$ cat src/rtl/gearbox_pkg.sv
// rtl/gearbox_pkg.sv - shared 64b/66b block constants and sync-header check
package gearbox_pkg;

   localparam int         BLOCK_W   = 66;
   localparam logic [1:0] SYNC_DATA = 2'b01;
   localparam logic [1:0] SYNC_CTRL = 2'b10;

   // Only the two transition patterns are legal sync headers; 00 and 11 are not.
   function automatic logic hdr_valid(input logic [1:0] sync_hdr);
      return (sync_hdr == SYNC_DATA) || (sync_hdr == SYNC_CTRL);
   endfunction

endpackage

$ cat src/rtl/gb_bit_accum.sv
// rtl/gb_bit_accum.sv - bit accumulator with block extraction and single-bit drop
module gb_bit_accum #(
   parameter int DATA_W  = 32,
   parameter int BLOCK_W = 66
) (
   input  logic               clk_i,
   input  logic               rst_i,
   input  logic [DATA_W-1:0]  data_i,
   input  logic               data_valid_i,
   input  logic               drop_i,
   output logic [BLOCK_W-1:0] block_o,
   output logic               emit_o,
   output logic               dropped_o
);

   // Holds up to BLOCK_W-1 leftover bits plus one fresh word. The oldest bit sits at the MSB;
   // the valid bits are the top fill_q bits and everything below them is kept at zero.
   localparam int ACC_W  = BLOCK_W + DATA_W - 1;
   localparam int FILL_W = ($clog2(ACC_W + 1) < 7) ? 7 : $clog2(ACC_W + 1);

   localparam logic [FILL_W-1:0] BLOCK_F = FILL_W'(BLOCK_W);
   localparam logic [FILL_W-1:0] DATA_F  = FILL_W'(DATA_W);
   localparam logic [FILL_W-1:0] TOP_F   = FILL_W'(ACC_W - DATA_W);
   localparam logic [FILL_W-1:0] ONE_F   = FILL_W'(1);

   logic [ACC_W-1:0]  acc_q;
   logic [ACC_W-1:0]  acc_app;
   logic [ACC_W-1:0]  acc_emit;
   logic [ACC_W-1:0]  acc_nxt;
   logic [ACC_W-1:0]  data_ext;
   logic [FILL_W-1:0] fill_q;
   logic [FILL_W-1:0] fill_app;
   logic [FILL_W-1:0] fill_emit;
   logic [FILL_W-1:0] fill_nxt;

   assign data_ext = {{(ACC_W - DATA_W){1'b0}}, data_i};

   // Append, then extract a block, then drop one bit: the drop always sees the post-emission
   // alignment so it can never remove a bit belonging to the block leaving this cycle.
   always_comb begin
      acc_app  = acc_q;
      fill_app = fill_q;
      if (data_valid_i) begin
         acc_app  = acc_q | (data_ext << (TOP_F - fill_q));
         fill_app = fill_q + DATA_F;
      end

      emit_o    = data_valid_i && (fill_app >= BLOCK_F);
      block_o   = acc_app[ACC_W-1 -: BLOCK_W];
      acc_emit  = acc_app;
      fill_emit = fill_app;
      if (emit_o) begin
         acc_emit  = acc_app << BLOCK_W;
         fill_emit = fill_app - BLOCK_F;
      end

      dropped_o = drop_i && (fill_emit != '0);
      acc_nxt   = acc_emit;
      fill_nxt  = fill_emit;
      if (dropped_o) begin
         acc_nxt  = acc_emit << 1;
         fill_nxt = fill_emit - ONE_F;
      end
   end

   // Accumulator state; reset discards any partial block.
   always_ff @(posedge clk_i or posedge rst_i) begin
      if (rst_i) begin
         acc_q  <= '0;
         fill_q <= '0;
      end else begin
         acc_q  <= acc_nxt;
         fill_q <= fill_nxt;
      end
   end

endmodule

$ cat src/rtl/rx_gearbox_66b_param.sv
// rtl/rx_gearbox_66b_param.sv - DATA_W-bit RX words to 66-bit blocks with bit-slip control
module rx_gearbox_66b_param
   import gearbox_pkg::*;
#(
   parameter int DATA_W       = 32,
   parameter int SLIP_HOLDOFF = 4
) (
   input  logic              clk_i,
   input  logic              rst_i,
   input  logic [DATA_W-1:0] data_i,
   input  logic              data_valid_i,
   input  logic              slip_i,
   output logic [65:0]       block_o,
   output logic              block_valid_o,
   output logic              hdr_ok_o,
   output logic              slip_busy_o
);

   localparam int                HOLD_W    = $clog2(SLIP_HOLDOFF + 1);
   localparam logic [HOLD_W-1:0] HOLD_INIT = HOLD_W'(SLIP_HOLDOFF);
   localparam logic [HOLD_W-1:0] HOLD_ONE  = HOLD_W'(1);

   logic               slip_q;
   logic               slip_pend;
   logic               slip_edge;
   logic [HOLD_W-1:0]  holdoff;
   logic [BLOCK_W-1:0] acc_block;
   logic               acc_emit;
   logic               acc_dropped;

   gb_bit_accum #(
      .DATA_W  (DATA_W),
      .BLOCK_W (BLOCK_W)
   ) u_accum (
      .clk_i        (clk_i),
      .rst_i        (rst_i),
      .data_i       (data_i),
      .data_valid_i (data_valid_i),
      .drop_i       (slip_pend),
      .block_o      (acc_block),
      .emit_o       (acc_emit),
      .dropped_o    (acc_dropped)
   );

   assign slip_edge   = slip_i & ~slip_q;
   assign slip_busy_o = slip_pend | (holdoff != '0);

   // Output registers plus slip bookkeeping. Edges seen while busy are dropped, not queued;
   // the holdoff counts only blocks leaving after the slip, so the block emitted in the
   // same cycle as the drop (still pre-slip aligned) is not counted.
   always_ff @(posedge clk_i or posedge rst_i) begin
      if (rst_i) begin
         block_o       <= '0;
         block_valid_o <= 1'b0;
         hdr_ok_o      <= 1'b0;
         slip_q        <= 1'b0;
         slip_pend     <= 1'b0;
         holdoff       <= '0;
      end else begin
         slip_q        <= slip_i;
         block_valid_o <= acc_emit;
         if (acc_emit) begin
            block_o  <= acc_block;
            hdr_ok_o <= hdr_valid(acc_block[BLOCK_W-1 -: 2]);
         end

         if (acc_dropped) begin
            slip_pend <= 1'b0;
            holdoff   <= HOLD_INIT;
         end else begin
            if (slip_edge && !slip_busy_o) begin
               slip_pend <= 1'b1;
            end
            if (acc_emit && (holdoff != '0)) begin
               holdoff <= holdoff - HOLD_ONE;
            end
         end
      end
   end

endmodule
$ cat config.mk
export PLATFORM = ihp-sg13g2
export DESIGN_NAME = rx_gearbox_66b_param
export DESIGN_NICKNAME = d
export VERILOG_FILES = /design/src/rtl/gearbox_pkg.sv /design/src/rtl/gb_bit_accum.sv /design/src/rtl/rx_gearbox_66b_param.sv
export SDC_FILE = /design/constraint.sdc
export NUM_CORES = 1
export LEC_CHECK = 0
export ABC_AREA = 0
export CAP_MARGIN = 15
export CORE_UTILIZATION = 43
export CTS_CLUSTER_DIAMETER = 200
export DETAILED_ROUTE_END_ITERATION = 6
export DONT_BUFFER_PORTS = 1
export GPL_ROUTABILITY_DRIVEN = 1
export GPL_TIMING_DRIVEN = 0
export PLACE_DENSITY = 0.64
export SLEW_MARGIN = 30
export SYNTH_ARGS = -nofsm -noshare
export SYNTH_HDL_FRONTEND = slang
export SYNTH_SLANG_ARGS = --single-unit
$ cat constraint.sdc
create_clock -name clk_i -period 5.25 [get_ports clk_i]
set_input_delay 0.2625 -clock clk_i [delete_from_list [all_inputs] [get_ports clk_i]]
set_output_delay 0.2625 -clock clk_i [all_outputs]
set_load 0.1 [all_outputs]
; Yosys cells after proc, flatten, opt, wreduce, memory -nomap -nowiden
; Cells that the tools add are included.
[totals]
register_bits = 177
input_bits = 36
out_inout_bits = 69
word_cells = 41
[op_classes]
n_addsub = 5
n_lt_le_gt_ge = 1
n_eq_ne = 2
n_shift = 1
mux = 10
bitwise_logic = 4
n_reduce_logical = 10
[ops]
columns = cell, count
row1 = $mux 97, 3
row2 = $or 97x97->97, 1
row3 = $shl 32x7->97, 1
row4 = $mux 7, 3
row5 = $add 7x6->7 const B, 1
row6 = $ge 7x7->1 const B, 1
row7 = $reduce_bool 7->1, 1
row8 = $sub 7x1->7 const B, 1
row9 = $sub 7x7->7 const A, 1
row10 = $sub 7x7->7 const B, 1
row11 = $mux 3, 2
row12 = $logic_and 1x1->1, 4
row13 = $reduce_bool 2->1, 2
row14 = $reduce_bool 3->1, 1
row15 = $sub 3x1->3 const B, 1
row16 = $eq 2x1->1 const B, 1
row17 = $eq 2x2->1 const B, 1
row18 = $mux 1, 2
row19 = $and 1x1->1, 1
row20 = $logic_not 1->1, 1
row21 = $logic_or 1x1->1, 1
row22 = $not 1->1, 1
row23 = $or 1x1->1, 1

; Logic depth before layout (Yosys ltp)
; Gate-level depths: netlist of the first run.
[depth]
depth_word = 8
depth_mapped = 13

; Modules after synthesis
; Synthesis of the first run repeated with hierarchy kept, for this count alone.
[hier_totals]
cells_unflattened = 1189
area_unflattened_um2 = 22105.9
[modules_own_cells]
columns = mod, n_inst, cells_each, area_each_um2
row1 = gb_bit_accum, 1, 1023, 16944.0
row2 = rx_gearbox_66b_param, 1, 166, 5162.0

; Worst setup path after synthesis of the first run
; Ideal clock, no wire load.
[synth_timing]
kind = register to register
start = register u_accum.fill_q[0]
end = register u_accum.acc_q[94]
setup_ns = 0.126
arrival_time_ns = 1.556
required_time_ns = 5.124
setup_slack_ns = 3.568
path_stages_with_launch = 10
n_path_buf = 3
path_cell_list = dfrbpq_1 -> buf_8 -> buf_4 -> buf_4 -> mux4_1 -> mux4_1 -> mux2_1 -> a221oi_1 -> a21o_1 -> nand3b_1
[synth_between]
elab_chain_cells = 8
[synth_lines]
columns = item, line_no
row1 = "start, declared", gb_bit_accum.sv:31  ; logic [FILL_W-1:0] fill_q;
row2 = "start signal, assigned", gb_bit_accum.sv:73  ; fill_q <= fill_nxt;
row3 = $add 7x6->7, gb_bit_accum.sv:45  ; fill_app = fill_q + DATA_F;
row4 = $mux 7, gb_bit_accum.sv:43  ; if (data_valid_i) begin
row5 = $ge 7x7->1, gb_bit_accum.sv:48  ; emit_o = data_valid_i && (fill_app >= BLOCK_F);
row6 = $logic_and 1x1->1, gb_bit_accum.sv:48
row7 = $mux 7, gb_bit_accum.sv:52  ; if (emit_o) begin
row8 = $reduce_bool 7->1, gb_bit_accum.sv:57  ; dropped_o = drop_i && (fill_emit != '0);
row9 = $logic_and 1x1->1, gb_bit_accum.sv:57
row10 = $mux 97 *, gb_bit_accum.sv:60  ; if (dropped_o) begin
row11 = net u_accum.acc_nxt[94], gb_bit_accum.sv:29  ; logic [ACC_W-1:0] acc_nxt;
row12 = "end signal, assigned", gb_bit_accum.sv:72  ; acc_q <= acc_nxt;
row13 = "end, declared", gb_bit_accum.sv:26  ; logic [ACC_W-1:0] acc_q;
; Mark *: on every way through the listed nets, which the timed path passes. The rest lies on a longest branch.
; A chain may end at the register's enable or synchronous reset.

; Worst setup path in the final report of the first run
[layout_timing]
start = register u_accum.fill_q[1]
end = register block_o[9]
[layout_between]
elab_chain_cells = 4
[layout_lines]
columns = item, line_no
row1 = $sub 7x7->7 / $add 7x6->7 (equally long branches), "gb_bit_accum.sv:44, gb_bit_accum.sv:45"
row2 = $shl 32x7->97 / $mux 7 (equally long branches), "gb_bit_accum.sv:44, gb_bit_accum.sv:43"
row3 = $or 97x97->97 / $ge 7x7->1 (equally long branches), "gb_bit_accum.sv:44, gb_bit_accum.sv:48"
row4 = $mux 97 / $logic_and 1x1->1 (equally long branches), "gb_bit_accum.sv:43, gb_bit_accum.sv:48"
row5 = "end signal, assigned", rx_gearbox_66b_param.sv:63  ; block_o <= acc_block;
row6 = "end, declared", rx_gearbox_66b_param.sv:13  ; output logic [65:0] block_o,
; Parallel ways exist; a longest one is shown, timed or not.

==> flow_metrics.py, run 1 <==
metrics = {
    "die": {
        "die_w_um": 265,
        "fp.dieH_um": 265,
        "core_area_um2": 52000,
        "n_tap_cell": 0,
        "initial_core_util_pct": 43.7,
        "core.rowCount": 60,
        "ios": 105,
        "die-area_um2": 70200,
    },
    "global_routing": {
        "grt_remaining_overflow": 0,
        "grt_busiest_layer": "Metal2",
        "first_global_vias": 12400,
        "grt_pass1_wl_um": 109000,
        "use_metal4_pct": 2.86,
        "grt.total_usage_pct": 14.4,
        "grtUsagemetal3_pct": 23.7,
        "antenna_found_initial": 0,
        "use_metal2_pct": 31.5,
        "grt_max_degree": 17,
    },
    "drt": {
        "dr.pass1.iters": 7,
        "wirelength_um": 78100,
        "drc": 0,
        "vias": 13100,
        "vias_per_cell": 8.37,
        "drt_iter0_markers": 1728,
        "wire_per_inst_um": 49.8,
        "ant_nets": 0,
    },
    "timing": {
        "worst_pin_slew_ns": 0.717,
        "setup_viol": 0,
        "hold_viol_final": 0,
        "fin_skew_ns": 0.0160,
        "max_clock_freq_mhz": 312,
        "rsz0062_at_grt": "no",
        "period_minus_slack_ns": 3.20,
        "finalMaxSlewViolations": 0,
        "fin_crit_sh_pct": 61.0,
        "worst_slack_ns": 2.05,
        "drv_fanout": 1,
        "maxSlewHeadroom_pct": 71.4,
        "fin_setup_tns_ns": 0,
        "whs_ns": 0.0782,
    },
    "synthesis": {
        "postSynthAreaPerCell_um2": 16.8,
        "syn-num-nets": 1392,
        "synthesis.area_um2": 22800,
        "synth_seq_cells": 177,
        "ys_types": 35,
        "ys_warn_count": 1,
        "synth_cells": 1356,
        "ys_seq_area_share_pct": 38.1,
    },
    "job": {
        "drv_cap": 0,
    },
    "placement": {
        "portBuffers": 0,
        "pre_cts_slack_ns": 2.13,
        "hpwl_um": 63300,
        "dp_cells": 1503,
        "gp_congestion": 0.600,
    },
    "run_status": {
        "status": "finished, violations left",
        "violations": "max-fanout violations",
    },
    "setup_path": {
        "critPathSlowestCell": "buf_1",
        "crit_chain": "buf_4 -> buf_1 -> or4_1 -> buf_2 -> buf_1 -> nand2_1 -> o21ai_1 -> buf_2 -> buf_1 -> nand2_1 -> buf_2 -> buf_1 -> buf_2 -> buf_1 -> buf_1 -> buf_1 -> nand2_1 -> o21ai_1",
        "cp.required_ns": 5.49,
        "critPathArrivalTime_ns": 3.44,
        "cp-start-kind": "register",
        "end_kind": "register",
        "r2r_cells": 18,
        "crit_path_max_fanout": 8,
        "crit_type": "register to register",
        "crit_top_cell": "buf_1",
        "cp_slowest_stage_delay_ns": 0.29,
    },
    "clocking": {
        "htree_levels": 5,
        "clk_path_buf_depth": 3,
        "cts_buffers": 49,
        "ctsRootBufferMaster": "buf_8",
        "cts_resized": 0,
        "numClockSinks": 177,
        "cts_setup_buffers": 0,
        "cts_hold_buffers": 1,
        "clock_latency_ns": 0.38,
        "path_clk_slew_ns": 0.03,
        "cts_tree": "built",
    },
    "cells_and_area": {
        "fill_cells": 3009,
        "final_common_cell": "buf_1",
        "diodes": 0,
        "final_cells": 1569,
        "drive_gt1_share_pct": 8.54,
        "nets": 1592,
        "syn_to_final_growth_pct": 11.8,
        "layout_common_cells": "219 x buf_1, 177 x dfrbpq_1, 125 x mux2_1",
    },
    "power": {
        "power.leakage_nw": 1810,
        "peakVddDrop_uv": 12200,
        "power_density_nw_per_um2": 402,
        "power.total_mw": 10.2,
    },
    "worst_hold_path": {
        "hp-class": "input port to register",
        "hold_depth": 2,
    },
}
-- metrics by stage --
stage / util (%) / cell area, um2
2_1_floorplan: - / 22800
3_3_place_gp: 43.7 / 22800
3_5_place_dp: 45.8 / 23800
4_1_cts: 48.8 / 25400
5_1_grt: 48.9 / 25400
6_report: 48.9 / 25400
-- sequential cells by signal, indices dropped and copies added (netlist names) --
register / flops
hdr_ok_o: 1
slip_q: 1
slip_pend: 1
block_o: 66
block_valid_o: 1
u_accum.fill_q: 7
holdoff: 3
u_accum.acc_q: 97
-- layout make-up --
class | count | area [um2] | share of cell area [%]
inverters | 29 | 158 | 0.621
clock buffers | 49 | 1500 | 5.92
multi-input cells | 999 | 12500 | 49.1
repair buffers | 149 | 1090 | 4.29
clock inverters | 15 | 81.6 | 0.321
flip-flops and latches | 177 | 8670 | 34.1
plain buffers | 151 | 1440 | 5.67
-- cell usage after synthesis --
master,instances,area (um2)
a21o_1,40,508
a21oi_1,101,916
a221oi_1,65,943
a22oi_1,40,434
and2_1,30,272
and3_1,20,254
and4_1,3,43.5
buf_1,71,515
buf_16,1,45.4
buf_2,57,517
buf_4,17,247
buf_8,5,118
dfrbpq_1,177,8670
inv_1,29,158
mux2_1,125,2270
mux4_1,63,2400
nand2_1,100,726
nand2_2,1,10.9
nand2b_1,23,209
nand2b_2,1,14.5
nand3_1,37,336
nand3b_1,7,88.9
nand4_1,11,120
nor2_1,122,885
nor2b_1,15,136
nor3_1,26,236
nor3_2,2,32.7
nor4_1,13,142
nor4_2,1,21.8
o21ai_1,124,1120
or2_1,10,90.7
or3_1,6,76.2
or4_1,4,58.1
xnor2_1,7,102
xor2_1,2,29.0
-- where the power goes --
part,switching [mW],internal [mW]
Combinational,3.14,1.99
Sequential,1.01,2.70
Clock,0.464,0.914
-- final timing paths --
check	start	slack (ns)	to
max	u_accum.fill_q[1]$_DFF_PP0_	2.05	block_o[9]$_DFFE_PP0P_
min	slip_i	0.08	slip_pend$_DFFE_PP0P_
max reg2reg	u_accum.fill_q[1]$_DFF_PP0_	2.05	block_o[9]$_DFFE_PP0P_
min reg2reg	slip_pend$_DFFE_PP0P_	0.30	slip_pend$_DFFE_PP0P_
max in group asynchronous	rst_i	3.94	u_accum.acc_q[37]$_DFF_PP0_
min in group asynchronous	rst_i	0.25	block_o[64]$_DFFE_PP0P_
-- per-layer routing --
layer   share of wire, %  wire length (um)
Metal2                39             30400
Metal3                46             35600
Metal5               1.5              1170
Metal4                14             10900
-- critical path: cells and delay by family, from the launching register on --
kind	cells	cell delay [ns]
and+or+nand+nor	4	0.54
buffers and inverters	12	2.21
DFF	1	0.19
AOI/OAI and AO/OA	2	0.13
-- logic make-up (layout without fill, tap and decap cells) --
| logic type | Yosys count | in the layout | synth area share, % |
|---|---|---|---|
| xor gates and xnor gates | 9 | 9 | 0.574 |
| DFF | 177 | 177 | 38.1 |
| muxes | 188 | 188 | 20.5 |
| buffers and inverters | 180 | 393 | 7.03 |
| and+or+nand+nor | 432 | 432 | 16.5 |
| AOI/OAI and AO/OA | 370 | 370 | 17.3 |
Note: power is estimated with default switching activity, not from simulation.
==> inputs of run 2 (changes only) <==
--- a/config.mk
+++ b/config.mk
@@ -5,7 +5,7 @@
 export SDC_FILE = /design/constraint.sdc
 export NUM_CORES = 1
 export LEC_CHECK = 0
-export ABC_AREA = 0
+export ABC_AREA = 1
 export CAP_MARGIN = 15
 export CORE_UTILIZATION = 43
 export CTS_CLUSTER_DIAMETER = 200
==> constraint.sdc (replaced) <==
create_clock -name clk_i -period 3 [get_ports clk_i]
set_input_delay 0.15 -clock clk_i [delete_from_list [all_inputs] [get_ports clk_i]]
set_output_delay 0.15 -clock clk_i [all_outputs]
set_load 0.1 [all_outputs]
==> flow_metrics.py, run 2 <==
metrics = {
    "global_routing": {
        "grt.total_usage_pct": 13.1,
        "antenna_found_initial": 0,
        "first_global_vias": 12100,
        "grt_remaining_overflow": 0,
        "grt_max_degree": 17,
        "grt_pass1_wl_um": 94100,
    },
    "timing": {
        "fin_skew_ns": 0.0142,
        "fin_crit_sh_pct": 91.2,
        "max_clock_freq_mhz": 366,
        "drv_fanout": 1,
        "finalMaxSlewViolations": 0,
        "maxSlewHeadroom_pct": 76.4,
        "fin_setup_tns_ns": 0,
        "setup_viol": 0,
        "whs_ns": 0.0622,
        "rsz0062_at_grt": "no",
        "period_minus_slack_ns": 2.73,
        "worst_pin_slew_ns": 0.591,
        "hold_viol_final": 0,
    },
    "setup_path": {
        "cp-start-kind": "register",
        "r2r-end": "u_accum.acc_q[5]$_DFF_PP0_",
        "critPathArrivalTime_ns": 3.00,
        "crit_type": "register to register",
        "startpoint": "u_accum.fill_q[2]$_DFF_PP0_",
        "cp-endpoint": "u_accum.acc_q[5]$_DFF_PP0_",
        "crit_path_max_fanout": 8,
        "end_kind": "register",
        "r2r_cells": 19,
        "r2r_slack_ns": 0.27,
        "r2r-start": "u_accum.fill_q[2]$_DFF_PP0_",
        "cp.required_ns": 3.26,
    },
    "clocking": {
        "htree_levels": 5,
        "clk_path_buf_depth": 3,
        "clock_latency_ns": 0.38,
        "cts_buffers": 49,
        "numClockSinks": 177,
        "cts_tree": "built",
        "cts_setup_buffers": 0,
        "path_clk_slew_ns": 0.03,
        "ctsRootBufferMaster": "buf_8",
    },
    "cells_and_area": {
        "diodes": 0,
        "final_common_cell": "nand3_1",
        "final_cells": 1730,
        "multiInputGateArea_um2": 10600,
        "fill_cells": 2849,
        "register_area_um2": 8670,
        "post-route-util_pct": 49.7,
        "layout_common_cells": "490 x nand3_1, 300 x nand2_1, 198 x buf_1",
        "drive_gt1_share_pct": 7.80,
        "largest-register": "u_accum.acc_q",
        "nets": 1753,
        "largest_register_ffs": 97,
        "reg_top3": "u_accum.acc_q (97), block_o (66), u_accum.fill_q (7)",
        "syn_to_final_growth_pct": 12.7,
    },
    "synthesis": {
        "ys_types": 31,
        "yosysTopAreaCellShare_pct": 41.5,
        "synth_area_leaders": "dfrbpq_1 42%, nand3_1 21%, nand2_1 10%",
        "synth_largest_area_cell": "dfrbpq_1",
        "syn-num-nets": 1557,
        "synth_common_cells": "490 x nand3_1, 300 x nand2_1, 177 x dfrbpq_1",
        "ys_seq_area_share_pct": 41.5,
        "synthFlopType": "dfrbpq_1",
        "yosys.cell_count.top_type": "nand3_1",
        "synth_cells": 1521,
        "synth_seq_cells": 177,
        "postSynthAreaPerCell_um2": 13.7,
        "ys_warn_count": 1,
        "synthesis.area_um2": 20900,
    },
    "drt": {
        "vias_per_cell": 7.33,
        "wirelength_um": 65400,
        "drt_iter0_markers": 1494,
        "wire_per_inst_um": 37.8,
        "vias": 12700,
        "ant_nets": 0,
        "dr.pass1.iters": 5,
        "drc": 0,
    },
    "placement": {
        "gp_congestion": 0.634,
        "hpwl_um": 54000,
        "dp_cells": 1665,
        "portBuffers": 0,
    },
    "job": {
        "drv_cap": 0,
    },
    "worst_hold_path": {
        "hold_start": "data_valid_i",
        "hp-class": "input port to register",
        "hold_depth": 5,
    },
    "die": {
        "core_area_um2": 47400,
        "ios": 105,
        "initial_core_util_pct": 44.1,
        "core.rowCount": 57,
        "fp.dieH_um": 255,
        "die_w_um": 255,
        "n_tap_cell": 0,
        "die-area_um2": 65200,
    },
    "run_status": {
        "status": "finished, violations left",
        "violations": "max-fanout violations",
    },
}
## run 2: timing repair
action / 4_1_cts / 5_1_grt
setup endpoints to repair: 0 / 5
hold buffers: 1 / 0
hold endpoints to repair: 2 / 0
gates resized for setup: 0 / 1
## run 2: cells by family (layout without fill, tap and decap cells)
logic type,Yosys count,in the layout,synth area share (%)
buf+inv,184,393,7.81
compound gates,164,164,7.97
flops,177,177,41.5
mux,42,42,3.65
simple gates,944,944,38.4
xor+xnor,10,10,0.695
## run 2: per-stage QoR
| step | setup slack [ns] | area (um2) |
|---|---|---|
| 2_1_floorplan | 1.11 | 20900 |
| 3_3_place_gp | 0.431 | 20900 |
| 3_5_place_dp | 0.252 | 21900 |
| 4_1_cts | 0.227 | 23500 |
| 5_1_grt | 0.104 | 23500 |
| 6_report | 0.265 | 23500 |
## run 2: metal layers
layer   global-route usage [%]  vias up  routed length (um)
Metal4                    1.83       69                6940
Metal2                    30.4     5979               28600
Metal3                    20.9      853               29100
Metal5                   0.250        -                 752
Metal1                       -     5777                   -
## run 2: how the worst min path moves through the flow
stage	to
2_1_floorplan	slip_q$_DFF_PP0_
3_3_place_gp	slip_q$_DFF_PP0_
3_5_place_dp	slip_q$_DFF_PP0_
4_1_cts	u_accum.fill_q[6]$_DFF_PP0_
5_1_grt	u_accum.fill_q[6]$_DFF_PP0_
6_report	u_accum.fill_q[6]$_DFF_PP0_
## run 2: critical path, stage by stage (launching register included)
cell and delay [ns]:
dfrbpq_1 0.18, buf_8 0.08, buf_1 0.14, nor2_2 0.12
nand3_1 0.10, buf_4 0.10, inv_2 0.03, nand2_2 0.06
nand2_2 0.07, buf_8 0.09, buf_1 0.17, o21ai_1 0.12
nor2_1 0.09, nand2_2 0.11, nand2_2 0.08, buf_8 0.09
buf_1 0.27, buf_4 0.20, buf_1 0.27, mux2_1 0.23
## run 2: final cells by class
class                   instances  share of cell area [%]
multi-input cells            1160                    45.0
inverters                      65                    1.60
plain buffers                 119                    5.33
flip-flops and latches        177                    36.8
repair buffers                145                    4.52
clock buffers                  49                    6.39
clock inverters                15                   0.347
Power of run 2 is left out: the tool's default activity adds up to more than one toggle a clock period on the data nets, which glitch-free logic cannot reach.
==> inputs of run 3 (changes only) <==
--- a/config.mk
+++ b/config.mk
@@ -6,14 +6,14 @@
 export NUM_CORES = 1
 export LEC_CHECK = 0
 export ABC_AREA = 1
+export BUFFER_PORTS_ARGS = -buffer_cell sg13g2_buf_2
 export CAP_MARGIN = 15
 export CORE_UTILIZATION = 43
 export CTS_CLUSTER_DIAMETER = 200
 export DETAILED_ROUTE_END_ITERATION = 6
-export DONT_BUFFER_PORTS = 1
 export GPL_ROUTABILITY_DRIVEN = 1
 export GPL_TIMING_DRIVEN = 0
-export PLACE_DENSITY = 0.64
+export PLACE_DENSITY = 0.66
 export SLEW_MARGIN = 30
 export SYNTH_ARGS = -nofsm -noshare
 export SYNTH_HDL_FRONTEND = slang
==> flow_metrics.py, run 3 (same netlist as run 2, synthesis figures left out) <==
metrics = {
    "cells_and_area": {
        "layout_common_cells": "490 x nand3_1, 300 x nand2_1, 197 x buf_1",
        "multiInputGateArea_um2": 10600,
        "nets": 1856,
        "fill_cells": 2795,
        "final_common_cell": "nand3_1",
        "largest-register": "u_accum.acc_q",
        "diodes": 0,
        "reg_top3": "u_accum.acc_q (97), block_o (66), u_accum.fill_q (7)",
        "register_area_um2": 8670,
        "largest_register_ffs": 97,
        "syn_to_final_growth_pct": 17.2,
        "drive_gt1_share_pct": 13.0,
    },
    "die": {
        "ios": 105,
        "initial_core_util_pct": 44.1,
        "die_w_um": 255,
        "n_tap_cell": 0,
        "core_area_um2": 47400,
        "core.rowCount": 57,
        "fp.dieH_um": 255,
        "die-area_um2": 65200,
    },
    "clocking": {
        "clk_path_buf_depth": 3,
        "clock_latency_ns": 0.38,
        "numClockSinks": 177,
        "cts_buffers": 49,
        "cts_setup_buffers": 0,
        "ctsRootBufferMaster": "buf_8",
        "cts_tree": "built",
        "htree_levels": 5,
        "path_clk_slew_ns": 0.04,
    },
    "timing": {
        "hold_viol_final": 0,
        "maxSlewHeadroom_pct": 84.5,
        "fin_crit_sh_pct": 89.7,
        "worst_pin_slew_ns": 0.390,
        "fin_setup_tns_ns": 0,
        "max_clock_freq_mhz": 371,
        "period_minus_slack_ns": 2.69,
        "rsz0062_at_grt": "no",
        "finalMaxSlewViolations": 0,
        "fin_skew_ns": 0.0119,
        "setup_viol": 0,
        "drv_fanout": 1,
    },
    "drt": {
        "ant_nets": 0,
        "drc": 0,
        "dr.pass1.iters": 5,
        "vias": 13100,
        "wire_per_inst_um": 36.3,
        "drt_iter0_markers": 1386,
        "vias_per_cell": 7.14,
        "wirelength_um": 66500,
    },
    "worst_hold_path": {
        "hold_depth": 6,
        "hold_start": "data_valid_i",
        "hp-class": "input port to register",
        "holdPathEnd": "u_accum.fill_q[6]$_DFF_PP0_",
    },
    "setup_path": {
        "path_buf_inv": 10,
        "critPathSlowestCell": "buf_1",
        "cp_slowest_stage_delay_ns": 0.27,
        "end_kind": "register",
        "crit_path_max_fanout": 8,
        "cp-start-kind": "register",
        "cp.required_ns": 3.26,
        "crit_chain": "buf_8 -> buf_1 -> nor2_2 -> nand3_1 -> buf_4 -> inv_2 -> nand2_2 -> nand2_2 -> buf_8 -> buf_1 -> o21ai_1 -> nor2_1 -> nand2_2 -> nand2_2 -> buf_8 -> buf_1 -> buf_4 -> buf_1 -> mux2_1",
        "r2r_cells": 19,
        "critPathArrivalTime_ns": 2.96,
        "r2r-end": "u_accum.acc_q[2]$_DFF_PP0_",
        "crit_type": "register to register",
        "r2r-start": "u_accum.fill_q[2]$_DFF_PP0_",
        "r2r_slack_ns": 0.31,
        "cp_top_family": "buffers and inverters",
    },
    "global_routing": {
        "grt_max_degree": 17,
        "first_global_vias": 12500,
        "antenna_found_initial": 0,
        "grt_pass1_wl_um": 96000,
        "grt_remaining_overflow": 0,
        "grt.total_usage_pct": 13.2,
    },
    "placement": {
        "gp_congestion": 0.664,
        "portBuffers": 104,
        "hpwl_um": 54600,
    },
    "run_status": {
        "violations": "max-fanout violations",
        "status": "finished, violations left",
    },
    "job": {
        "drv_cap": 0,
    },
}
[run 3: changes by cell type in the layout (fill, tap and decap cells not counted)]
cell   previous run  this run
buf_2            36       140
buf_1           198       197
[run 3: through the flow]
stage	hold WS (ns)	std cells	cell area (um2)	utilization [%]	worst slack, ns
floorplan	0.182	1521	20900	-	1.11
global placement	0.251	1625	21800	46.1	0.342
detailed placement	0.255	1768	22900	48.3	0.236
CTS	0.140	1833	24500	51.7	0.196
global route	0.164	1833	24500	51.7	0.0915
finish	0.163	1833	24500	51.7	0.308
[run 3: area by class of cell]
class	count	share of cell area (%)
clock buffers	49	6.15
plain buffers	119	5.13
repair buffers	248	8.17
multi-input cells	1160	43.2
clock inverters	15	0.334
flip-flops and latches	177	35.4
inverters	65	1.54
[run 3: worst register-to-register path: stages (launching register included)]
cell      delay [ns]
dfrbpq_1        0.19
buf_8           0.08
buf_1           0.14
nor2_2          0.12
nand3_1         0.09
buf_4           0.10
inv_2           0.04
nand2_2         0.07
nand2_2         0.07
buf_8           0.09
buf_1           0.17
o21ai_1         0.12
nor2_1          0.09
nand2_2         0.11
nand2_2         0.07
buf_8           0.09
buf_1           0.27
buf_4           0.21
buf_1           0.24
mux2_1          0.22
[run 3: worst max-delay path by stage]
stage	from	endpoint	cells after the start	slack, ns
after floorplan	rst_i	block_o[0]$_DFFE_PP0P_	1	1.11
after global placement	rst_i	u_accum.fill_q[0]$_DFFE_PP0P_	2	0.34
after detailed placement	u_accum.fill_q[2]$_DFF_PP0_	u_accum.acc_q[83]$_DFF_PP0_	21	0.24
after CTS	u_accum.fill_q[2]$_DFF_PP0_	u_accum.acc_q[83]$_DFF_PP0_	21	0.20
after global routing	u_accum.fill_q[2]$_DFF_PP0_	u_accum.acc_q[88]$_DFF_PP0_	20	0.09
final	u_accum.fill_q[2]$_DFF_PP0_	u_accum.acc_q[2]$_DFF_PP0_	19	0.31
[run 3: timing repair]
action                                  in CTS  in global routing
endpoints found under the hold margin        2                  0
resized for setup                            0                  1
endpoints found under the setup margin       0                  1
hold buffers                                 1                  0
[run 3: layer usage]
metal	global-route usage [%]	wire (um)	vias up
Metal1	-	-	5985
Metal2	30.3	28700	6085
Metal3	21.4	29500	921
Metal4	1.89	7200	100
Metal5	0.324	1040	-
Power of run 3 is left out for the same reason.
